`src/rtl/multi_debounce_pkg.sv`:
```
//==== multi_debounce_pkg : shared constants, helpers and channel output type ====
//==== rev 1.0 ====
`default_nettype none

package multi_debounce_pkg;

   localparam int c_CLK_HZ                 = 50_000_000;
   localparam int c_DEFAULT_DEBOUNCE_LIMIT = 5_000_000;
   localparam int c_DEFAULT_REPEAT_DELAY   = 25_000_000;
   localparam int c_DEFAULT_REPEAT_RATE    = 5_000_000;

   typedef struct packed {
      logic debounced;
      logic rise;
      logic fall;
      logic rpt;
   } chan_out_t;

   function automatic int ms_to_cycles(input int ms);
      return (c_CLK_HZ / 1000) * ms;
   endfunction

   function automatic int max_int(input int a, input int b);
      return (a > b) ? a : b;
   endfunction

endpackage

`default_nettype wire

```
`src/rtl/multi_debounce_channel.sv`:
```
//==== multi_debounce_channel : sync, bounce filter, edge and repeat for one input ====
//==== rev 1.0 ====
`default_nettype none

module multi_debounce_channel
   import multi_debounce_pkg::*;
#(
   parameter int   DEBOUNCE_LIMIT = c_DEFAULT_DEBOUNCE_LIMIT,
   parameter int   SYNC_STAGES    = 2,
   parameter int   REPEAT_EN      = 0,
   parameter int   REPEAT_DELAY   = c_DEFAULT_REPEAT_DELAY,
   parameter int   REPEAT_RATE    = c_DEFAULT_REPEAT_RATE,
   parameter logic RESET_LEVEL    = 1'b0
) (
   input  logic      i_clk,
   input  logic      i_rst_n,
   input  logic      i_bouncy,
   output chan_out_t o_ch
);

   localparam int            CW        = $clog2(DEBOUNCE_LIMIT);
   localparam logic [CW-1:0] c_CNT_MAX = CW'(DEBOUNCE_LIMIT - 1);

   logic [SYNC_STAGES-1:0] r_sync;
   logic [CW-1:0]          r_cnt;
   logic                   r_state;
   logic                   r_rise;
   logic                   r_fall;
   logic                   w_sync_out;
   logic                   w_differs;
   logic                   w_accept;
   logic                   w_repeat;

   assign w_sync_out = r_sync[SYNC_STAGES-1];
   assign w_differs  = (w_sync_out != r_state);
   assign w_accept   = w_differs && (r_cnt == c_CNT_MAX);

   always_ff @(posedge i_clk or negedge i_rst_n) begin
      if (!i_rst_n) begin
         r_sync  <= {SYNC_STAGES{RESET_LEVEL}};
         r_state <= RESET_LEVEL;
         r_cnt   <= '0;
         r_rise  <= 1'b0;
         r_fall  <= 1'b0;
      end else begin
         r_sync <= {r_sync[SYNC_STAGES-2:0], i_bouncy};
         r_rise <= w_accept && w_sync_out;
         r_fall <= w_accept && !w_sync_out;
         // Any cycle where the synchronised input agrees with the state restarts qualification.
         if (w_accept) begin
            r_state <= w_sync_out;
            r_cnt   <= '0;
         end else if (w_differs) begin
            r_cnt <= r_cnt + 1'b1;
         end else begin
            r_cnt <= '0;
         end
      end
   end

   if (REPEAT_EN != 0) begin : g_repeat
      localparam int            RW      = $clog2(max_int(REPEAT_DELAY, REPEAT_RATE) + 1);
      localparam logic [RW-1:0] c_FIRST = RW'(REPEAT_DELAY - 1);
      localparam logic [RW-1:0] c_NEXT  = RW'(REPEAT_RATE - 1);

      logic [RW-1:0] r_rpt;
      logic          r_past_first;
      logic          r_repeat;
      logic [RW-1:0] w_target;

      assign w_target = r_past_first ? c_NEXT : c_FIRST;

      // Held low, or accepting an edge (rise arms, fall cancels): counter restarts from zero.
      always_ff @(posedge i_clk or negedge i_rst_n) begin
         if (!i_rst_n) begin
            r_rpt        <= '0;
            r_past_first <= 1'b0;
            r_repeat     <= 1'b0;
         end else if (!r_state || w_accept) begin
            r_rpt        <= '0;
            r_past_first <= 1'b0;
            r_repeat     <= 1'b0;
         end else if (r_rpt == w_target) begin
            r_rpt        <= '0;
            r_past_first <= 1'b1;
            r_repeat     <= 1'b1;
         end else begin
            r_rpt    <= r_rpt + 1'b1;
            r_repeat <= 1'b0;
         end
      end

      assign w_repeat = r_repeat;
   end else begin : g_no_repeat
      assign w_repeat = 1'b0;
   end

   assign o_ch = '{debounced: r_state, rise: r_rise, fall: r_fall, rpt: w_repeat};

endmodule

`default_nettype wire

```
`src/rtl/multi_debounce.sv`:
```
//==== multi_debounce : N-channel debouncer with edge and auto-repeat pulses ====
//==== rev 1.0 ====
`default_nettype none

module multi_debounce
   import multi_debounce_pkg::*;
#(
   parameter int   NUM_CHANNELS   = 4,
   parameter int   DEBOUNCE_LIMIT = c_DEFAULT_DEBOUNCE_LIMIT,
   parameter int   SYNC_STAGES    = 2,
   parameter int   REPEAT_EN      = 0,
   parameter int   REPEAT_DELAY   = c_DEFAULT_REPEAT_DELAY,
   parameter int   REPEAT_RATE    = c_DEFAULT_REPEAT_RATE,
   parameter logic RESET_LEVEL    = 1'b0
) (
   input  logic                    i_clk,
   input  logic                    i_rst_n,
   input  logic [NUM_CHANNELS-1:0] i_bouncy,
   output logic [NUM_CHANNELS-1:0] o_debounced,
   output logic [NUM_CHANNELS-1:0] o_rise,
   output logic [NUM_CHANNELS-1:0] o_fall,
   output logic [NUM_CHANNELS-1:0] o_repeat
);

   for (genvar k = 0; k < NUM_CHANNELS; k++) begin : g_ch
      chan_out_t w_ch;

      multi_debounce_channel #(
         .DEBOUNCE_LIMIT (DEBOUNCE_LIMIT),
         .SYNC_STAGES    (SYNC_STAGES),
         .REPEAT_EN      (REPEAT_EN),
         .REPEAT_DELAY   (REPEAT_DELAY),
         .REPEAT_RATE    (REPEAT_RATE),
         .RESET_LEVEL    (RESET_LEVEL)
      ) u_channel (
         .i_clk    (i_clk),
         .i_rst_n  (i_rst_n),
         .i_bouncy (i_bouncy[k]),
         .o_ch     (w_ch)
      );

      assign o_debounced[k] = w_ch.debounced;
      assign o_rise[k]      = w_ch.rise;
      assign o_fall[k]      = w_ch.fall;
      assign o_repeat[k]    = w_ch.rpt;
   end

endmodule

`default_nettype wire

```
`config.mk`:
```
export PLATFORM = asap7
export DESIGN_NAME = multi_debounce
export DESIGN_NICKNAME = d
export VERILOG_FILES = /design/src/rtl/multi_debounce_pkg.sv /design/src/rtl/multi_debounce_channel.sv /design/src/rtl/multi_debounce.sv
export SDC_FILE = /design/constraint.sdc
export NUM_CORES = 1
export LEC_CHECK = 0
export ABC_AREA = 0
export ABC_CLOCK_PERIOD_IN_PS = 1195
export BUFFER_PORTS_ARGS = -buffer_cell BUFx4_ASAP7_75t_R
export CAP_MARGIN = 40
export CORE_MARGIN = 3
export CORE_UTILIZATION = 50
export CORNER = WC
export DETAILED_ROUTE_END_ITERATION = 12
export GPL_TIMING_DRIVEN = 0
export PLACE_DENSITY = 0.69
export SLEW_MARGIN = 5
export SYNTH_ARGS = -nofsm -noshare
export SYNTH_HDL_FRONTEND = slang
export SYNTH_SLANG_ARGS = --single-unit
```
`constraint.sdc`:
```
# times in ps, capacitances in fF
create_clock -name i_clk -period 1195 [get_ports i_clk]
set_input_delay 239 -clock i_clk [delete_from_list [all_inputs] [get_ports i_clk]]
set_output_delay 239 -clock i_clk [all_outputs]
set_load 5 [all_outputs]
```
==> flow_summary_export.csv, run 1 <==
group,metric,value,unit
status,status,"completed",
floorplan,rows,45,
floorplan,pin_count,22,
yosys,ys_seq_area_frac,0.5328,
placement,pre_cts_ws,673.5,ps
sta,final-hold-violation-count,0,
drt,drc,0,
yosys,synthCells,511,
sta,worst_slack,645.0,ps
clocking,path_clk_slew,45,ps
power,sw_frac_of_total,0.3111,
sta,worstMarginPinSlew,125.2,ps
grt,overflow,0,
drt,totalWireLength,1.271,mm
placement,gp_congestion,0.5217,
grt,grt_pass1_wl,2.156,mm
clocking,clkLatencyLatePin,98,ps
power,intPower,0.00007399,W
yosys,ys.flop_type,"DFFASRHQNx1",
finish,layout-drive-gt1-share,0.2152,
grt,grt_pass1_vias,4598,
floorplan,die_w,18.62,um
yosys,synth-seq-cells,112,
clocking,ctsLongestPathBuffers,2,
clocking,cts_post_setup_buffers_inserted,0,
sta,slew_violations,0,
sta,fin_skew,6.782,ps
floorplan,chipHeight,18.62,um
grt,grtUsageTotal,0.04575,
power,power_frac_comb,0.091,
setup_path,crit_start,"g_ch[3].u_channel.r_state$_DFFE_PN0P_",
worst_hold_path,hp-start,"g_ch[3].u_channel.r_sync[0]$_DFF_PN0_",
sta,fmax,1818,MHz
drt,first_pass_iters,3,
sta,rsz0062_at_grt,"no",
power,seq_power_share,0.478,
finish,n_antenna_cell,0,
floorplan,initial_utilization,0.5212,
yosys,synth.avg_cell_area,0.1559,um^2
placement,portBuffers,17,
clocking,hold_buffers,0,
setup_path,cpPeakStageDelay,116,ps
clocking,cts.sinks,112,
power,p_leak,937.4,nW
setup_path,worst_setup_path_end_kind,"primary output",
setup_path,regToRegStartpoint,"g_ch[2].u_channel.r_cnt[1]$_DFF_PN0_",
setup_path,path_class,"reg2out",
sta,layout_worst_path_cycle_share,0.4603,
power,total_power,0.0001088,W
setup_path,slowest_stage,"DFFASRHQNx1",
drt,vias,4933,
placement,dp_hpwl,932,um
worst_hold_path,hold_class,"reg2reg",
floorplan,die_area,346.8,um^2
power,switchingPower,0.00003384,W
yosys,ys_types,26,
sta,period_minus_slack,550.0,ps
floorplan,core_area,152.9,um^2
yosys,yosys_warnings,1,
clocking,cts_buffers,9,
sta,slew-limit-headroom,0.6088,
finish,fin_nets,661,
drt,routedWlPerCell,1.695,um
clocking,htree_levels,3,
power,power_density,1187,nW/um^2
setup_path,cp-start-kind,"flop",
setup_path,required,956,ps
sta,setup_viol,0,
drt,drtIter0Drc,118,
clocking,cts_tree,"done",
power,clkPwrFrac,0.432,
drt,drtAntennaViolNets,0,
clocking,clockRootBuffer,"BUFx4",
power,vdd_ir_drop_max,0.0006109,V
clocking,ctsResizeCount,0,
finish,syn_to_final_growth,14.97,%
yosys,synth_area,79.68,um^2
setup_path,arrival,311,ps
grt,grt_max_degree,44,
yosys,async_flop_share,1.000,
drt,via_per_inst,6.577,
run,cap_violations,0,
setup_path,cp_cell_sequence,"INVx1 -> BUFx2 -> BUFx4",
setup_path,cp_max_fo,3,
sta,tns,0,ps
## state kept, by name (all words and copies together), names as in the netlist
name / count
g_ch.u_channel.r_sync: 8
g_ch.u_channel.r_fall: 4
g_ch.u_channel.r_state: 4
g_ch.u_channel.r_cnt: 92
g_ch.u_channel.r_rise: 4
## path summary, 6_finish.rpt
path                                                         end  slack [ps]  cells past startpoint
max                                               o_debounced[3]         645                      3
min                        g_ch[3].u_channel.r_sync[1]$_DFF_PN0_          62                      1
max reg2reg                g_ch[2].u_channel.r_cnt[22]$_DFF_PN0_         666                      6
min reg2reg                g_ch[3].u_channel.r_sync[1]$_DFF_PN0_          62                      1
max in group asynchronous  g_ch[3].u_channel.r_cnt[13]$_DFF_PN0_         880                      3
min in group asynchronous  g_ch[1].u_channel.r_cnt[16]$_DFF_PN0_         150                      1
## worst max-delay path, delay by kind of cell (launching register included)
family | cells | cell delay, ps
buf+inv | 3 | 96
flops | 1 | 116
## placed cells by master (no fill, tap or decap), types with 27 or more instances in the layout
cell type	Yosys	layout
OR3x1	47	47
BUFx2	29	32
TIEHIx1	1	112
DFFASRHQNx1	112	112
OR4x1	28	28
NAND2x1	49	49
OAI21x1	27	27
INVx1	35	35
AND2x2	27	27
AND3x1	63	63
## layout make-up
cell class              count  area (um^2)
repair buffers             19        2.508
multi-input cells         327        32.67
flip-flops and latches    112        42.46
clock inverters             1      0.08748
tie cells                 116        5.074
clock buffers              15        1.720
plain buffers              35        2.931
fillers                   782        61.27
inverters                  35        1.531
well taps                  90        2.624
## through the flow
stage	hold WS, ps	cells	area (um^2)	utilization
detailed placement	69.73	734	89.80	0.5874
global route	65.59	750	91.61	0.5992
global placement	67.99	732	89.03	0.5824
finish	62.17	750	91.61	0.5992
CTS	63.24	750	91.61	0.5992
floorplan	67.23	625	84.67	-
## kinds of logic (layout without fill, tap and decap cells)
logic type	Yosys count	count (layout)	share of synthesized area
AO/OA/AOI/OAI	40	40	0.05837
flip-flops	112	112	0.5328
AND/OR/NAND/NOR	263	263	0.3032
buffers and inverters	70	105	0.05599
other	2	116	0.001098
XOR/XNOR	24	24	0.04849
## cells in the mapped netlist (8+ instances only)
master,instances,area [um^2]
DFFASRHQNx1,112,42.46
AND3x1,63,5.511
NAND2x1,49,4.287
OR3x1,47,4.112
INVx1,35,1.531
BUFx2,29,2.114
OR4x1,28,2.858
AND2x2,27,2.362
OAI21x1,27,3.149
XOR2x2,20,3.208
OR2x2,16,1.400
NOR2x1,10,0.8748
AND4x1,9,0.9185
AOI21x1,8,0.9331
## per-layer routing
metal	vias to the layer above	GRT usage	wire, um
M1	1893	-	-
M5	0	0.01038	21
M7	-	0	0
M6	0	0	0
M2	2803	0.1074	526
M3	217	0.09044	635
M4	20	0.01420	88
## power groups by stage
stage                     sequential, W  combinational, W   clock, W
after floorplan               0.0000534        0.00000657          0
after global placement        0.0000536        0.00000904          0
after detailed placement      0.0000536        0.00000980          0
after CTS                     0.0000519        0.00000981  0.0000481
after global routing          0.0000520         0.0000106  0.0000502
final                         0.0000519        0.00000986  0.0000470
Note: power is estimated with default switching activity, not from simulation.
==> inputs of run 2 (changes only) <==
- ABC_AREA: 0 -> 1
- ABC_CLOCK_PERIOD_IN_PS: 1195 -> 554
- PLACE_DENSITY: 0.69 -> 0.68
- clock period: 1195 -> 554 ps (I/O delays scaled with it)
==> flow_summary_export.csv, run 2 <==
group,metric,value,unit
status,status,"completed",
clocking,ctsResizeCount,0,
sta,worstMarginPinSlew,159.2,ps
setup_path,arrival,326,ps
drt,route.layer.m2.wl,687,um
yosys,synth-seq-cells,112,
clocking,hold_buffers,0,
sta,layout_worst_path_cycle_share,0.7885,
sta,slew_violations,0,
yosys,ys_seq_area_frac,0.4098,
setup_path,regToRegStartpoint,"g_ch[3].u_channel.r_cnt[0]$_DFF_PN0_",
sta,period_minus_slack,436.8,ps
power,intPower,0.0001556,W
grt,grt_max_degree,46,
drt,vias,6349,
floorplan,chipHeight,20.39,um
drt,totalWireLength,1.651,mm
grt,overflow,0,
drt,routedWlPerCell,1.619,um
setup_path,path_class,"reg2out",
grt,grt_pass1_vias,6140,
clocking,ctsLongestPathBuffers,2,
grt,busiest_layer,"M2",
sta,fin_skew,7.787,ps
drt,drtAntennaViolNets,0,
floorplan,die_area,415.9,um^2
finish,largest_register_ffs,92,
power,vdd_ir_drop_max,0.001180,V
finish,reg_top3,"g_ch.u_channel.r_cnt x92, g_ch.u_channel.r_sync x8",
power,sw_frac_of_total,0.3383,
drt,drtIter0Drc,92,
grt,grtUsageTotal,0.04995,
finish,final_common_cell,"NOR2x1",
drt,via_per_inst,6.225,
yosys,synth_top_area_frac,0.4098,
power,p_leak,1121,nW
worst_hold_path,hold_class,"in2async",
floorplan,die_w,20.39,um
yosys,yosysTopAreaCell,"DFFASRHQNx1",
setup_path,ff2ff_path_depth,6,
drt,first_pass_iters,4,
finish,final_cell_mix,"135 x NOR2x1, 113 x NAND2x1, 112 x DFFASRHQNx1, 112 x TIEHIx1, 95 x INVx1",
finish,syn_to_final_growth,11.91,%
floorplan,initial_utilization,0.5137,
finish,fin_nets,917,
grt,use_m2,0.1100,
yosys,async_flop_share,1.000,
placement,gp_congestion,0.5508,
clocking,clockRootBuffer,"BUFx4",
run,cap_violations,0,
power,power_frac_comb,0.095,
yosys,synth_area,103.6,um^2
grt,grt_util_m4,0.01522,
drt,drc,0,
finish,layout-drive-gt1-share,0.1812,
power,clkPwrFrac,0.434,
floorplan,pin_count,22,
drt,m3_length,863,um
yosys,synth.most_common_cell,"NOR2x1",
finish,top_register,"g_ch.u_channel.r_cnt",
drt,wl_m4,77,um
yosys,yosys_warnings,1,
power,switchingPower,0.00008014,W
setup_path,timing.rr.end,"g_ch[3].u_channel.r_cnt[6]$_DFF_PN0_",
sta,final-hold-violation-count,0,
sta,slew-limit-headroom,0.5025,
power,power_density,2043,nW/um^2
clocking,clkLatencyLatePin,102,ps
clocking,htree_levels,3,
setup_path,crit_path_end,"o_debounced[1]",
yosys,ys_types,28,
sta,rsz0062_at_grt,"no",
setup_path,required,443,ps
yosys,ys.flop_type,"DFFASRHQNx1",
grt,gr-usage-m3,0.1074,
clocking,cts_tree,"done",
placement,dp_hpwl,1.282,mm
power,seq_power_share,0.472,
grt,grt_pass1_wl,2.812,mm
finish,n_antenna_cell,0,
clocking,cts_post_setup_buffers_inserted,0,
yosys,synth.avg_cell_area,0.1351,um^2
setup_path,crit_start,"g_ch[1].u_channel.r_state$_DFFE_PN0P_",
floorplan,rows,52,
clocking,cts_buffers,9,
clocking,cts.sinks,112,
placement,portBuffers,17,
sta,tns,0,ps
yosys,netlist_top_cells_area,"DFFASRHQNx1 41%, NOR2x1 11%, NAND2x1 9.5%, NAND3x1 4.8%, AND2x2 4.5%",
yosys,synth_commonest_cells,"135 x NOR2x1, 113 x NAND2x1, 112 x DFFASRHQNx1, 95 x INVx1, 53 x AND2x2",
setup_path,cp-start-kind,"flop",
power,total_power,0.0002369,W
setup_path,cp_max_fo,3,
floorplan,core_area,201.7,um^2
sta,setup_viol,0,
sta,fmax,2289,MHz
setup_path,r2r_slack,125,ps
yosys,synthCells,767,
clocking,path_clk_slew,47,ps
setup_path,worst_setup_path_end_kind,"primary output",
[run 2: cell count changes after synthesis, sizes merged, moves of 13 or more]
cell   delta
NOR3     +13
OR4      -28
AO21     +23
NAND3    +32
NAND2    +70
OR3      -39
AND2     +26
AND3     -20
BUF      -13
INV      +61
AOI21    +17
NOR2    +133
[run 2: metrics by stage]
stage / setup slack [ps] / std cells / util / instance area, um^2 / hold WS, ps
final: 117.2 / 1020 / 0.5749 / 115.9 / 10.11
after global routing: 99.18 / 1020 / 0.5749 / 115.9 / 0.5640
after CTS: 113.0 / 1020 / 0.5749 / 115.9 / 8.908
after detailed placement: 130.1 / 1004 / 0.5659 / 114.1 / 68.45
after global placement: 133.5 / 1002 / 0.5621 / 113.4 / 68.10
after floorplan: 161.7 / 881 / - / 108.6 / 67.23
[run 2: cell type report]
cell class | count | area [um^2]
buffer | 22 | 1.618
clock buffer | 13 | 1.516
clock inverter | 3 | 0.2916
fill | 1080 | 85.73
inverter | 96 | 4.214
multi-input combinational | 535 | 55.23
sequential | 112 | 42.46
tap | 104 | 3.033
tie | 116 | 5.074
timing repair buffer | 19 | 2.508
[run 2: power groups by stage]
stage	Clock (W)	Combinational (W)	Sequential (W)
after floorplan	0	0.0000153	0.000115
after global placement	0	0.0000208	0.000115
after detailed placement	0	0.0000223	0.000115
after CTS	0.000106	0.0000224	0.000112
after global routing	0.000111	0.0000242	0.000112
final	0.000103	0.0000225	0.000112
[run 2: how the worst min path moves through the flow]
stage	end	slack, ps
after floorplan	g_ch[0].u_channel.r_sync[1]$_DFF_PN0_	67
after global routing	g_ch[0].u_channel.r_sync[0]$_DFF_PN0_	0.6
after global placement	g_ch[1].u_channel.r_sync[1]$_DFF_PN0_	68
after CTS	g_ch[3].u_channel.r_cnt[16]$_DFF_PN0_	9
final	g_ch[3].u_channel.r_cnt[16]$_DFF_PN0_	10
after detailed placement	g_ch[1].u_channel.r_sync[1]$_DFF_PN0_	68
[run 2: routing by layer]
metal,share of wire,vias up
M1,-,2554
M2,0.42,3602
M3,0.52,168
M4,0.047,25
M5,0.014,0
M6,0,0
M7,0,-
[run 2: worst max-delay path: stages (launching register included)]
cell and delay, ps:
DFFASRHQNx1 115, INVx1 35, BUFx2 35, BUFx4 41
[run 2: cells by family after synthesis]
| kind of cell | Yosys count | synth area share |
|---|---|---|
| and+or+nand+nor | 427 | 0.4112 |
| buffers and inverters | 118 | 0.05629 |
| DFF | 112 | 0.4098 |
| xor gates and xnor gates | 20 | 0.03096 |
| AOI/OAI and AO/OA | 88 | 0.09091 |
| other | 2 | 0.0008444 |
==> inputs of run 3 (changes only) <==
- ABC_AREA: 1 -> 0
- ABC_CLOCK_PERIOD_IN_PS: 554 -> 440
- PLACE_DENSITY: 0.68 -> 0.69
- clock period: 554 -> 440 ps (I/O delays scaled with it)
==> flow_summary_export.csv, run 3 (same netlist as run 1, synthesis figures left out) <==
group,metric,value,unit
status,status,"complete, but fails checks",
status,failed_checks,"setup timing",
setup_path,required,513,ps
floorplan,initial_utilization,0.5212,
clocking,clockRootBuffer,"BUFx4",
sta,worstMarginPinSlew,139.9,ps
drt,drc,0,
finish,seq_area,42.46,um^2
finish,fin_nets,743,
clocking,cts_tree,"done",
drt,routedWlPerCell,1.657,um
drt,vias,5392,
grt,grtUsageTotal,0.04870,
setup_path,path_class,"reg2reg",
sta,holdWs,18.67,ps
sta,worst_slack,-27.93,ps
placement,gp_congestion,0.5255,
setup_path,cp_max_fo,9,
drt,drtIter0Drc,156,
finish,reg_top3,"g_ch.u_channel.r_cnt x92, g_ch.u_channel.r_sync x8",
drt,wl_m4,100,um
grt,grt_pass1_wl,2.286,mm
setup_path,cp_cell_sequence,"OR5x1 -> OR4x1 -> BUFx6f -> OR4x1 -> XOR2x2 -> AND2x2",
floorplan,die_area,346.8,um^2
clocking,path_clk_slew,46,ps
sta,final-hold-violation-count,0,
setup_path,crit_top_cell,"OR4x1",
setup_path,slowest_stage,"DFFASRHQNx1",
power,total_power,0.0003012,W
finish,largest_register_ffs,92,
drt,first_pass_iters,4,
clocking,cts_buffers,9,
setup_path,crit_start,"g_ch[2].u_channel.r_cnt[4]$_DFF_PN0_",
finish,syn_to_final_growth,23.11,%
floorplan,die_w,18.62,um
floorplan,chipHeight,18.62,um
sta,rsz0062_at_grt,"yes",
clocking,ctsLongestPathBuffers,2,
finish,n_antenna_cell,0,
floorplan,core_area,152.9,um^2
sta,fin_skew,7.105,ps
sta,layout_worst_path_cycle_share,1.063,
drt,totalWireLength,1.379,mm
placement,portBuffers,17,
finish,utilization,0.6417,
sta,slew-limit-headroom,0.5627,
clocking,clkLatencyLatePin,100,ps
setup_path,worst_setup_path_end_kind,"flop",
drt,drtAntennaViolNets,0,
sta,setup_viol,12,
clocking,htree_levels,3,
grt,overflow,0,
setup_path,cpPeakStageDelay,103,ps
clocking,cts.sinks,112,
floorplan,pin_count,22,
grt,grt_pass1_vias,5002,
drt,via_per_inst,6.481,
setup_path,arrival,541,ps
grt,grt_max_degree,46,
sta,slew_violations,0,
placement,dp_hpwl,913.5,um
worst_hold_path,hp-start,"i_bouncy[0]",
power,p_leak,1069,nW
sta,fmax,2137,MHz
finish,layout-drive-gt1-share,0.3073,
finish,fill_cells,811,
power,power_density,3071,nW/um^2
drt,m3_length,743,um
drt,route.layer.m2.wl,509,um
finish,multi_input_area,32.91,um^2
finish,final_cell_mix,"112 x DFFASRHQNx1, 112 x TIEHIx1, 100 x BUFx2, 63 x AND3x1, 49 x NAND2x1",
sta,period_minus_slack,467.9,ps
setup_path,cp-start-kind,"flop",
power,vdd_ir_drop_max,0.001411,V
finish,top_register,"g_ch.u_channel.r_cnt",
worst_hold_path,hold_class,"in2reg",
setup_path,regToRegStartpoint,"g_ch[2].u_channel.r_cnt[4]$_DFF_PN0_",
run,cap_violations,0,
floorplan,rows,45,
[run 3: changes by cell type in the layout (fill, tap and decap cells not counted), sizes merged, moves of 23 or more]
cell	previous run	this run
NOR2	143	10
OR4	0	28
NAND3	32	0
BUF	54	149
OR3	8	47
AO21	23	0
NAND2	119	49
AND2	53	27
INV	99	38
[run 3: worst max-delay path: cells and delay by family, from the launching register on]
| family | cells | cell delay, ps |
|---|---|---|
| AND/OR/NAND/NOR | 4 | 248 |
| XOR/XNOR | 1 | 55 |
| buffers and inverters | 1 | 36 |
| flip-flops | 1 | 103 |
[run 3: routing by layer]
metal / up-vias / global-route usage / share of wire
M7: - / 0 / 0
M6: 0 / 0 / 0
M5: 0 / 0.009692 / 0.018
M4: 29 / 0.01702 / 0.073
M3: 276 / 0.1042 / 0.54
M2: 3029 / 0.1044 / 0.37
M1: 2058 / - / -
[run 3: cell type report]
cell class / count / share of cell area
Multi-Input combinational cell: 327 / 0.3355
Clock buffer: 13 / 0.01635
Tap cell: 90 / 0.02675
Inverter: 35 / 0.01561
Tie cell: 116 / 0.05172
Sequential cell: 112 / 0.4328
Timing Repair Buffer: 107 / 0.09468
Clock inverter: 3 / 0.002527
Buffer: 29 / 0.02408
[run 3: what timing repair did]
action,4_1_cts,5_1_grt
cloned,0,0
setup endpoints to repair,43,39
pin swaps,14,31
setup buffers,58,25
gates resized for setup,3,16
hold buffers,5,0
hold endpoints to repair,7,0
[run 3: per-stage QoR]
stage          cells  TNS, ps  area (um^2)  setup slack [ps]
2_1_floorplan    625   -618.5        84.77            -51.42
3_3_place_gp     732    -1125        89.13            -67.23
3_5_place_dp     734    -1181        89.78            -67.20
4_1_cts          812   -367.2        96.36            -34.94
5_1_grt          832   -320.2        98.09            -34.99
6_report         832   -114.6        98.09            -27.93
[run 3: worst paths after layout]
kind / endpoint / slack, ps / cells after the start
worst min register to register: g_ch[0].u_channel.r_sync[1]$_DFF_PN0_ / 62 / 1
worst max register to register: g_ch[2].u_channel.r_cnt[22]$_DFF_PN0_ / -28 / 6
worst max-delay path: g_ch[2].u_channel.r_cnt[22]$_DFF_PN0_ / -28 / 6
min in group asynchronous: g_ch[3].u_channel.r_rise$_DFF_PN0_ / 20 / 2
worst min-delay path: g_ch[0].u_channel.r_sync[0]$_DFF_PN0_ / 19 / 2
max in group asynchronous: g_ch[1].u_channel.r_cnt[6]$_DFF_PN0_ / 252 / 4
[run 3: power by group]
group          leakage (nW)  switching, W  internal [W]
registers               209    0.00000171      0.000137
clock network          32.4     0.0000755     0.0000557
logic                   827     0.0000196     0.0000109
